**src/rtl/flash_stream_reader.sv**
```systemverilog
// -----------------------------------------------------------------------------
// flash_stream_reader
//
// Streams a word range out of an Avalon-MM flash slave into a small prefetch
// FIFO and hands words to a consumer one at a time on request. The range can
// be walked ascending or descending, once or looping forever.
//
// Ports
//   sample_clk, reset          clock, synchronous active-high reset
//   start / stop               one-cycle control pulses
//   loop_en, reverse           mode bits, latched at start
//   start_addr, end_addr       inclusive word range, latched at start
//   flash_mem_*                Avalon-MM read master (pipelined, waitrequest)
//   sample_req                 consumer pulse: pop one word
//   flash_data                 last word popped
//   valid_read_flag            flash_data updated this cycle
//   underrun                   sample_req found the FIFO empty
//   busy / done                status (busy in RUN, DRAIN, FLUSH; done in DONE)
// -----------------------------------------------------------------------------
module flash_stream_reader #(
    parameter int ADDR_W     = 23,
    parameter int DATA_W     = 32,
    parameter int FIFO_DEPTH = 8
) (
    input  logic              sample_clk,
    input  logic              reset,
    input  logic              start,
    input  logic              stop,
    input  logic              loop_en,
    input  logic              reverse,
    input  logic [ADDR_W-1:0] start_addr,
    input  logic [ADDR_W-1:0] end_addr,
    output logic              flash_mem_read,
    output logic [ADDR_W-1:0] flash_mem_address,
    input  logic              flash_mem_waitrequest,
    input  logic              flash_mem_readdatavalid,
    input  logic [DATA_W-1:0] flash_mem_readdata,
    input  logic              sample_req,
    output logic [DATA_W-1:0] flash_data,
    output logic              valid_read_flag,
    output logic              underrun,
    output logic              busy,
    output logic              done
);

    localparam int PTR_W = $clog2(FIFO_DEPTH);
    localparam int CNT_W = PTR_W + 1;
    localparam logic [CNT_W:0]   DEPTH_C = (CNT_W+1)'(FIFO_DEPTH);
    localparam logic [CNT_W-1:0] FULL_C  = CNT_W'(FIFO_DEPTH);

    typedef enum logic [2:0] {
        S_IDLE,
        S_RUN,
        S_DRAIN,
        S_FLUSH,
        S_DONE
    } state_t;

    state_t state_q, state_d;

    // latched transfer configuration
    logic              loop_q;
    logic              rev_q;
    logic [ADDR_W-1:0] lo_q;
    logic [ADDR_W-1:0] hi_q;

    logic [ADDR_W-1:0] cur_addr;
    logic [CNT_W-1:0]  outstanding;
    logic [CNT_W-1:0]  fifo_count;
    logic [PTR_W-1:0]  wr_ptr;
    logic [PTR_W-1:0]  rd_ptr;
    logic [DATA_W-1:0] mem [FIFO_DEPTH];

    logic [CNT_W:0]    inflight;
    logic              accept;
    logic              push;
    logic              pop;
    logic              rsp_dec;
    logic              at_last;
    logic              fifo_clr;
    logic              load_cfg;

    // Words already in the FIFO plus words still owed by the slave never
    // exceed the FIFO depth, so every response always has a slot waiting.
    assign inflight          = {1'b0, outstanding} + {1'b0, fifo_count};
    assign flash_mem_read    = (state_q == S_RUN) && (inflight < DEPTH_C);
    assign flash_mem_address = cur_addr;
    assign accept            = flash_mem_read && !flash_mem_waitrequest;
    assign at_last           = (cur_addr == (rev_q ? lo_q : hi_q));

    // Responses are only kept in RUN/DRAIN; FLUSH still counts them down so
    // it knows when the slave has gone quiet. IDLE/DONE ignore them entirely.
    assign push    = flash_mem_readdatavalid && (state_q == S_RUN || state_q == S_DRAIN);
    assign rsp_dec = flash_mem_readdatavalid && (outstanding != '0) &&
                     (state_q == S_RUN || state_q == S_DRAIN || state_q == S_FLUSH);
    assign pop     = sample_req && (fifo_count != '0);

    assign busy = (state_q == S_RUN) || (state_q == S_DRAIN) || (state_q == S_FLUSH);
    assign done = (state_q == S_DONE);

    // ---------------------------------------------------------------- FSM
    always_ff @(posedge sample_clk) begin
        if (reset) state_q <= S_IDLE;
        else       state_q <= state_d;
    end

    always_comb begin
        state_d  = state_q;
        fifo_clr = 1'b0;
        load_cfg = 1'b0;
        case (state_q)
            S_IDLE, S_DONE: begin
                if (start) begin
                    state_d  = S_RUN;
                    load_cfg = 1'b1;
                    fifo_clr = 1'b1;
                end
            end
            S_RUN: begin
                if (stop) begin
                    state_d  = S_FLUSH;
                    fifo_clr = 1'b1;
                end else if (accept && at_last && !loop_q) begin
                    state_d = S_DRAIN;
                end
            end
            S_DRAIN: begin
                if (stop) begin
                    state_d  = S_FLUSH;
                    fifo_clr = 1'b1;
                end else if (outstanding == '0 && fifo_count == '0) begin
                    state_d = S_DONE;
                end
            end
            S_FLUSH: begin
                if (outstanding == '0) state_d = S_IDLE;
            end
            default: state_d = S_IDLE;
        endcase
    end

    // ------------------------------------------------------ address / config
    always_ff @(posedge sample_clk) begin
        if (reset) begin
            loop_q   <= 1'b0;
            rev_q    <= 1'b0;
            lo_q     <= '0;
            hi_q     <= '0;
            cur_addr <= '0;
        end else if (load_cfg) begin
            loop_q   <= loop_en;
            rev_q    <= reverse;
            lo_q     <= start_addr;
            hi_q     <= end_addr;
            cur_addr <= reverse ? end_addr : start_addr;
        end else if (accept) begin
            if (at_last) begin
                // without looping the address just parks; DRAIN issues nothing
                if (loop_q) cur_addr <= rev_q ? hi_q : lo_q;
            end else begin
                cur_addr <= rev_q ? cur_addr - 1'b1 : cur_addr + 1'b1;
            end
        end
    end

    // ------------------------------------------------------ outstanding reads
    always_ff @(posedge sample_clk) begin
        if (reset) begin
            outstanding <= '0;
        end else begin
            case ({accept, rsp_dec})
                2'b10:   outstanding <= outstanding + 1'b1;
                2'b01:   outstanding <= outstanding - 1'b1;
                default: outstanding <= outstanding;
            endcase
        end
    end

    // ------------------------------------------------------ prefetch FIFO
    always_ff @(posedge sample_clk) begin
        if (push) mem[wr_ptr] <= flash_mem_readdata;
    end

    always_ff @(posedge sample_clk) begin
        if (reset || fifo_clr) begin
            wr_ptr     <= '0;
            rd_ptr     <= '0;
            fifo_count <= '0;
        end else begin
            if (push) wr_ptr <= wr_ptr + 1'b1;
            if (pop)  rd_ptr <= rd_ptr + 1'b1;
            case ({push, pop})
                2'b10:   fifo_count <= fifo_count + 1'b1;
                2'b01:   fifo_count <= fifo_count - 1'b1;
                default: fifo_count <= fifo_count;
            endcase
        end
    end

    always_ff @(posedge sample_clk) begin
        if (!reset) assert (!(push && !pop && fifo_count == FULL_C));
    end

    // ------------------------------------------------------ consumer side
    always_ff @(posedge sample_clk) begin
        if (reset) begin
            flash_data      <= '0;
            valid_read_flag <= 1'b0;
            underrun        <= 1'b0;
        end else begin
            if (pop) flash_data <= mem[rd_ptr];
            valid_read_flag <= pop;
            underrun        <= sample_req && !pop;
        end
    end

endmodule

```
**config.mk**
```make
export PLATFORM = ihp-sg13g2
export DESIGN_NAME = flash_stream_reader
export DESIGN_NICKNAME = d
export VERILOG_FILES = /design/src/rtl/flash_stream_reader.sv
export SDC_FILE = /design/constraint.sdc
export NUM_CORES = 1
export LEC_CHECK = 0
export ABC_CLOCK_PERIOD_IN_PS = 2380
export BUFFER_PORTS_ARGS = -buffer_cell sg13g2_buf_2
export CAP_MARGIN = 20
export CORE_UTILIZATION = 45
export CTS_CLUSTER_DIAMETER = 120
export DETAILED_ROUTE_END_ITERATION = 12
export GPL_ROUTABILITY_DRIVEN = 0
export PLACE_DENSITY_LB_ADDON = 0.25
export RECOVER_POWER = 25
export SYNTH_ARGS = -nofsm -noshare
export SYNTH_HDL_FRONTEND = slang
export SYNTH_SLANG_ARGS = --single-unit
export TNS_END_PERCENT = 5
```
**constraint.sdc**
```tcl
create_clock -name sample_clk -period 2.38 [get_ports sample_clk]
set_input_delay 0.238 -clock sample_clk [delete_from_list [all_inputs] [get_ports sample_clk]]
set_output_delay 0.238 -clock sample_clk [all_outputs]
set_load 0.01 [all_outputs]
```
==> flow_summary.json, run 1 <==
{
  "status": "finished clean",
  "synthToLayoutAreaGrowth_pct": 17.7,
  "netlist_instances": 1724,
  "avgViaCountPerCell": 6.04,
  "cts_buffers": 57,
  "dr.pass1.iters": 5,
  "ant_nets": 0,
  "crit_arrival_ns": 2.38,
  "netlist_area_mm2": 0.0354,
  "synthTopCellsByArea": "dfrbpq_1 52%, mux2_1 16%, mux4_1 6.9%",
  "grt_first_pass_wirelength_um": 106000,
  "initial_utilization_pct": 45.8,
  "rsz0062_at_grt": "false",
  "ctsHoldBuffers": 0,
  "hold_depth": 3,
  "coreArea_mm2": 0.0772,
  "yosysSeqAreaShare_pct": 52.3,
  "hold_path_end": "hi_q[16]$_SDFFE_PP0P_",
  "cts_root_buf": "buf_16",
  "die_area_mm2": 0.0995,
  "slew_violations": 0,
  "diodes": 0,
  "hp-class": "primary input to flip-flop",
  "routed_wl_um": 70100,
  "grt_overflow_total": 0,
  "final-seq-area_mm2": 0.0185,
  "leakagePower_nw": 2460,
  "synth_cell_types": 37,
  "dp_slack_ns": 0.273,
  "worstSetupPathType": "flip-flop to flip-flop",
  "setup_viol": 0,
  "die_h_um": 315,
  "numPortBuffers": 146,
  "synth-seq-cells": 378,
  "cts_setup_buffers": 0,
  "fanout_violations": 0,
  "drv_cap": 0,
  "rows": 73,
  "clock_latency_ns": 0.28,
  "ir_drop_mv": 8.20,
  "finalCritPeriodShare_pct": 93.1,
  "drt_iter0_drc": 720,
  "taps": 0,
  "r2r_start": "rev_q$_SDFFE_PP0P_",
  "yosys_warnings": 1,
  "nNetsFinal": 2365,
  "crit_fanout": 8,
  "cp-startpoint": "rev_q$_SDFFE_PP0P_",
  "layout_setup_ws_ns": 0.164,
  "maxSlewHeadroom_pct": 75.1,
  "r2r_slack_ns": 0.16,
  "cts_resized": 0,
  "period_minus_slack_ns": 2.22,
  "setup_tns_ns": 0,
  "synth_area_leader_cell": "dfrbpq_1",
  "crit_path_start_kind": "flip-flop",
  "endpoint_kind": "flip-flop",
  "max-clock-path-buffers": 3,
  "worstMarginPinSlew_ns": 0.625,
  "cts_tree": "done",
  "max_freq_ghz": 0.451,
  "min_from": "end_addr[16]",
  "powerDensity_mw_per_mm2": 410,
  "yosysTopAreaCellShare_pct": 52.3,
  "grtUsageTotal_pct": 9.09,
  "wl_per_cell_um": 30.8,
  "htreeDepth": 3,
  "fp.dieW_um": 315,
  "critical_path_required_ns": 2.54,
  "rr_worst_depth": 11,
  "fin_skew_ns": 0.00743,
  "antenna_found_initial": 0,
  "multi_input_area_mm2": 0.0151,
  "fillers": 4182,
  "grt_pass1_vias": 14638,
  "drive_above_1_share_pct": 7.51,
  "syn_avg_cell_area_um2": 20.5,
  "power_mw": 17.1,
  "finalHoldViolCount": 0,
  "dp_hpwl_um": 54100,
  "clk_pin_slew_worst_paths_ns": 0.03,
  "cts.sinks": 378,
  "ios": 147,
  "vias": 13756,
  "drcViolationCount": 0,
  "grt_max_degree": 9,
  "r2r-end": "flash_mem_address[6]$_SDFFE_PP0P_"
}
[cell usage in the layout, fill, tap and decap left out, drive strengths merged]
cell type	Yosys	layout
buf	204	380
dfrbpq	378	378
tiehi	1	378
mux2	313	313
nand2	161	161
a21oi	143	143
nor2	88	88
mux4	64	64
o21ai	57	57
nand2b	50	50
xnor2	47	47
a22oi	32	32
and2	22	22
nand4	21	21
inv	19	19
nor3	19	19
nor4	18	18
nand3	16	16
nor2b	12	12
xor2	11	11
or2	10	10
and3	9	9
a221oi	8	8
or3	7	7
or4	5	5
and4	4	4
a21o	4	4
nand3b	1	1
[cell type report]
class | instances | share of cell area [%]
clock buffers | 58 | 6.31
inverters | 19 | 0.248
multi-input cells | 1122 | 36.2
flip-flops and latches | 378 | 44.4
tie cells | 378 | 6.58
repair buffers | 322 | 6.20
[where the power goes]
part / internal [mW] / switching [mW] / total [mW]
Sequential: 9.49 / 0.301 / 9.79
Clock: 3.54 / 1.88 / 5.43
Combinational: 0.975 / 0.909 / 1.88
Total: 14.0 / 3.09 / 17.1
[routing by layer]
| metal | routed length, µm | up-vias | track usage, % |
|---|---|---|---|
| Metal1 | - | 7129 | - |
| Metal2 | 36600 | 6352 | 22.0 |
| Metal3 | 31900 | 273 | 15.0 |
| Metal5 | 4 | - | 0 |
| Metal4 | 1580 | 2 | 0.0385 |
[cell families (layout without fill, tap and decap cells)]
group / Yosys count / count (layout) / share of synthesized area, %
flops: 378 / 378 / 52.3
compound gates: 244 / 244 / 6.58
mux: 377 / 377 / 22.9
simple gates: 443 / 443 / 10.8
xor+xnor: 58 / 58 / 2.38
buf+inv: 223 / 399 / 5.01
other cells: 1 / 378 / 0.0205
[cell usage after synthesis, drive strengths merged]
cell type and n:
xor2 11, and3 9, nor2b 12, xnor2 47, nand2 161, nand2b 50, tiehi 1, nor3 19
and2 22, nor2 88, or3 7, mux2 313, mux4 64, a21oi 143, o21ai 57, nand3b 1
buf 204, nor4 18, a221oi 8, a22oi 32, inv 19, a21o 4, nand4 21, nand3 16
or4 5, dfrbpq 378, and4 4, or2 10
[critical path: stages (launching register included)]
cell and delay, ns:
dfrbpq_1 0.26, buf_8 0.13, buf_1 0.14, mux2_1 0.20
xnor2_1 0.12, nand4_1 0.17, or2_1 0.22, nor2_2 0.20
buf_1 0.22, mux2_1 0.21, o21ai_1 0.11, and2_1 0.11
[stage by stage]
step	std cells	utilization, %	area [µm²]	hold slack (ns)
6_report	2277	54.0	41700	0.137
3_5_place_dp	2219	50.7	39200	0.298
2_1_floorplan	2101	-	38100	0.285
3_3_place_gp	2219	50.7	39200	0.296
5_1_grt	2277	54.0	41700	0.0932
4_1_cts	2277	54.1	41800	0.0842
[state kept, by name, indices dropped and copies added (netlist names), 3 cells and up]
signal and flops:
state_q 3, fifo_count 4, wr_ptr 3, mem 256
lo_q 23, flash_data 32, rd_ptr 3, flash_mem_address 23
hi_q 23, outstanding 4
[how the worst max path moves through the flow]
stage | endpoint | cells after the start
5_1_grt | flash_mem_address[6]$_SDFFE_PP0P_ | 11
4_1_cts | flash_mem_address[6]$_SDFFE_PP0P_ | 11
3_3_place_gp | flash_mem_address[6]$_SDFFE_PP0P_ | 11
2_1_floorplan | flash_mem_address[11]$_SDFFE_PP0P_ | 12
6_report | flash_mem_address[6]$_SDFFE_PP0P_ | 11
3_5_place_dp | flash_mem_address[2]$_SDFFE_PP0P_ | 11
Note: power is estimated with default switching activity, not from simulation.
==> run 2: changes to the inputs <==
PLACE_DENSITY_LB_ADDON = 0.12   (was 0.25)
==> flow_summary.json, run 2 (synthesized netlist as in run 1, its figures left out) <==
{
  "ant_nets": 0,
  "ios": 147,
  "drcViolationCount": 0,
  "nNetsFinal": 2373,
  "fillers": 4160,
  "wl_per_cell_um": 30.2,
  "setup_viol": 0,
  "status": "finished clean",
  "powerDensity_mw_per_mm2": 410,
  "htreeDepth": 3,
  "max-clock-path-buffers": 3,
  "slew_violations": 0,
  "routed_wl_um": 69000,
  "fp.dieW_um": 315,
  "grt_overflow_total": 0,
  "fin_skew_ns": 0.0102,
  "drv_cap": 0,
  "clk_pin_slew_worst_paths_ns": 0.03,
  "r2r_slack_ns": 0.22,
  "leakagePower_nw": 2450,
  "slowest_stage": "or2_1",
  "crit_path_start_kind": "flip-flop",
  "power_mw": 17.1,
  "drt_iter0_drc": 628,
  "ctsHoldBuffers": 0,
  "final-seq-area_mm2": 0.0185,
  "ir_drop_mv": 6.05,
  "largestRegisters": "mem (256), flash_data (32)",
  "worstSetupPathType": "flip-flop to flip-flop",
  "initial_utilization_pct": 45.8,
  "synthToLayoutAreaGrowth_pct": 17.9,
  "crit_fanout": 8,
  "finalCritPeriodShare_pct": 90.7,
  "crit_arrival_ns": 2.31,
  "max_freq_ghz": 0.463,
  "largest_register_ffs": 256,
  "grtUsageTotal_pct": 9.04,
  "grt_pass1_vias": 14476,
  "grt_first_pass_wirelength_um": 105000,
  "setup_tns_ns": 0,
  "die_area_mm2": 0.0995,
  "dp_hpwl_um": 53400,
  "cts_tree": "done",
  "cts_root_buf": "buf_16",
  "taps": 0,
  "multi_input_area_mm2": 0.0151,
  "rows": 73,
  "die_h_um": 315,
  "worstMarginPinSlew_ns": 0.389,
  "maxSlewHeadroom_pct": 84.5,
  "regMostFlops": "mem",
  "period_minus_slack_ns": 2.16,
  "clock_latency_ns": 0.28,
  "avgViaCountPerCell": 5.97,
  "diodes": 0,
  "numPortBuffers": 146,
  "coreArea_mm2": 0.0772,
  "final_cell_mix": "378 x dfrbpq_1, 378 x tiehi, 310 x mux2_1",
  "endpoint_kind": "flip-flop",
  "cts_resized": 0,
  "cpPeakStageDelay_ns": 0.22,
  "fin_util_pct": 54.1,
  "grt_max_degree": 9,
  "cts_setup_buffers": 0,
  "rsz0062_at_grt": "false",
  "critical_path_required_ns": 2.53,
  "path_cells": "buf_2 > buf_1 > mux2_1 > xnor2_1 > nand4_1 > or2_1 > nor2_2 > buf_8 > buf_1 > nand4_1 > o21ai_1 > a221oi_1",
  "antenna_found_initial": 0,
  "vias": 13650,
  "dr.pass1.iters": 6,
  "finalHoldViolCount": 0,
  "fanout_violations": 0,
  "drive_above_1_share_pct": 7.83,
  "cts.sinks": 378,
  "cts_buffers": 57,
  "hp-class": "primary input to flip-flop"
}
==> run 2: cell type report <==
cell class | count | share of cell area (%)
Sequential cell | 378 | 44.4
Multi-Input combinational cell | 1122 | 36.2
Timing Repair Buffer | 330 | 6.35
Clock buffer | 58 | 6.30
Inverter | 19 | 0.248
Tie cell | 378 | 6.57
==> run 2: stage by stage <==
stage                     cells  instance area, µm²  hold slack [ns]  setup slack [ns]
final                      2285               41700            0.136             0.221
after global placement     2227               39200            0.296             0.336
after global routing       2285               41700           0.0917            0.0744
after floorplan            2101               38100            0.285             0.647
after CTS                  2285               41900           0.0875             0.278
after detailed placement   2227               39200            0.296             0.277
==> run 2: final timing paths <==
check | start | to | depth (start not counted)
max | rev_q$_SDFFE_PP0P_ | flash_mem_address[16]$_SDFFE_PP0P_ | 12
min | end_addr[21] | hi_q[21]$_SDFFE_PP0P_ | 3
max reg2reg | rev_q$_SDFFE_PP0P_ | flash_mem_address[16]$_SDFFE_PP0P_ | 12
min reg2reg | flash_data[17]$_SDFFE_PP0P_ | flash_data[17]$_SDFFE_PP0P_ | 2
==> run 2: worst max-delay path: cells and delay by family (launching register included) <==
family                 cells  cell delay [ns]
AO/OA/AOI/OAI              2             0.15
XOR/XNOR                   1             0.13
buffers and inverters      4             0.60
flip-flops                 1             0.21
multiplexers               1             0.21
AND/OR/NAND/NOR            4             0.72
==> run 2: where the power goes <==
group | switching, mW | internal, mW
combinational | 0.915 | 0.975
clock | 1.88 | 3.54
sequential | 0.297 | 9.49
total | 3.09 | 14.0
==> run 2: per-layer routing <==
metal	vias up	global-route usage, %	wire length [µm]
Metal5	-	0	31
Metal4	6	0	1540
Metal3	220	14.7	31100
Metal2	6270	22.1	36300
Metal1	7154	-	-
==> run 3: changes to the inputs <==
CELL_PAD_IN_SITES_DETAIL_PLACEMENT = 0   (was default)
CELL_PAD_IN_SITES_GLOBAL_PLACEMENT = 2   (was default)
CORE_UTILIZATION = 43   (was 45)
GPL_TIMING_DRIVEN = 0   (was default)
==> flow_summary.json, run 3 (synthesized netlist as in run 1, its figures left out) <==
{
  "endpoint_kind": "flip-flop",
  "fin_hold_ws_ns": 0.127,
  "diodes": 0,
  "critical_path_required_ns": 2.52,
  "drcViolationCount": 0,
  "cts_tree": "done",
  "fin_area_mm2": 0.0426,
  "taps": 0,
  "routed_wl_um": 84800,
  "grt_overflow_total": 0,
  "worstMarginPinSlew_ns": 0.524,
  "fanout_violations": 0,
  "max_freq_ghz": 0.438,
  "grt_pass1_vias": 15238,
  "crit_arrival_ns": 2.43,
  "clk_pin_slew_worst_paths_ns": 0.03,
  "setup_viol": 0,
  "dr.pass1.iters": 5,
  "max-clock-path-buffers": 3,
  "grt_first_pass_wirelength_um": 122000,
  "finalCritPeriodShare_pct": 95.9,
  "die_area_mm2": 0.104,
  "rsz0062_at_grt": "true",
  "crit_path_start_kind": "flip-flop",
  "largestRegisters": "mem (256), flash_data (32)",
  "cts_root_buf": "buf_16",
  "layout_setup_ws_ns": 0.0970,
  "avgViaCountPerCell": 6.10,
  "antenna_found_initial": 0,
  "initial_utilization_pct": 43.6,
  "numPortBuffers": 111,
  "ios": 147,
  "powerDensity_mw_per_mm2": 406,
  "dp_hpwl_um": 66800,
  "nNetsFinal": 2475,
  "finalHoldViolCount": 0,
  "leakagePower_nw": 2650,
  "placed_cell_area_mm2": 0.0400,
  "drt_iter0_drc": 685,
  "rows": 75,
  "wl_metal2_um": 44800,
  "fin_util_pct": 52.5,
  "hp-class": "primary input to flip-flop",
  "htreeDepth": 3,
  "largest_register_ffs": 256,
  "grt_max_degree": 9,
  "coreArea_mm2": 0.0812,
  "routed-wl-metal4_um": 2530,
  "dr_wl_metal3_um": 37400,
  "period_minus_slack_ns": 2.28,
  "fin_skew_ns": 0.0162,
  "regMostFlops": "mem",
  "cts_buffers": 57,
  "maxSlewHeadroom_pct": 79.1,
  "grtUsageTotal_pct": 10.6,
  "wl_per_cell_um": 35.5,
  "final_cell_mix": "378 x dfrbpq_1, 378 x tiehi, 325 x buf_1",
  "slew_violations": 0,
  "fp.dieW_um": 322,
  "drv_cap": 0,
  "status": "finished clean",
  "ctsHoldBuffers": 0,
  "cts.sinks": 378,
  "ant_nets": 0,
  "dp_slack_ns": -0.655,
  "vias": 14570,
  "worstSetupPathType": "flip-flop to flip-flop",
  "drive_above_1_share_pct": 7.46,
  "ir_drop_mv": 28.6,
  "clock_latency_ns": 0.29,
  "synthToLayoutAreaGrowth_pct": 20.4,
  "crit_fanout": 8,
  "die_h_um": 322
}
## run 3: worst max-delay path: stages (launching register included)
cell and delay, ns:
dfrbpq_1 0.21, buf_16 0.09, buf_8 0.10, buf_16 0.08, buf_4 0.13, mux2_2 0.20
xnor2_1 0.12, nand4_1 0.19, nor4_2 0.22, nand2_2 0.08, buf_4 0.11, buf_8 0.09
buf_2 0.15, o21ai_1 0.11, a22oi_1 0.10, o21ai_1 0.15
## run 3: layout make-up
type | count | area, µm²
Fill cell | 4466 | 38600
Timing Repair Buffer | 228 | 1850
Multi-Input combinational cell | 1122 | 15100
Sequential cell | 378 | 18500
Clock buffer | 58 | 2630
Inverter | 19 | 103
Buffer | 204 | 1670
Tie cell | 378 | 2740
## run 3: stage by stage
step / total power, mW / cells / TNS (ns)
after floorplan: 11.2 / 2101 / 0
after global placement: 11.8 / 2212 / 0
after detailed placement: 11.9 / 2326 / -12.95
after CTS: 17.4 / 2385 / 0
after global routing: 17.8 / 2387 / -0.00874
final: 17.3 / 2387 / 0
## run 3: worst paths after layout
path / start / endpoint / slack [ns] / cells after the start
worst min-delay path: end_addr[14] / hi_q[14]$_SDFFE_PP0P_ / 0.13 / 3
worst max register to register: rev_q$_SDFFE_PP0P_ / flash_mem_address[5]$_SDFFE_PP0P_ / 0.1 / 15
worst max-delay path: rev_q$_SDFFE_PP0P_ / flash_mem_address[5]$_SDFFE_PP0P_ / 0.1 / 15
worst min register to register: flash_data[28]$_SDFFE_PP0P_ / flash_data[28]$_SDFFE_PP0P_ / 0.30 / 2
## run 3: timing repair
action                     4_1_cts  5_1_grt
gates resized for setup         19       13
setup buffers                    1        2
gates cloned                     0        0
setup endpoints to repair       34       41
pin swaps                        2        7
## run 3: power breakdown
part / switching [mW] / total, mW / internal (mW)
clock network: 1.92 / 5.46 / 3.54
logic: 1.09 / 2.13 / 1.05
registers: 0.226 / 9.71 / 9.49
## run 3: metal layers
metal	share of wire (%)	vias up	GRT usage, %
Metal5	0.085	-	0
Metal4	3.0	8	0.283
Metal3	44	299	17.0
Metal2	53	6898	25.8
Metal1	-	7365	-
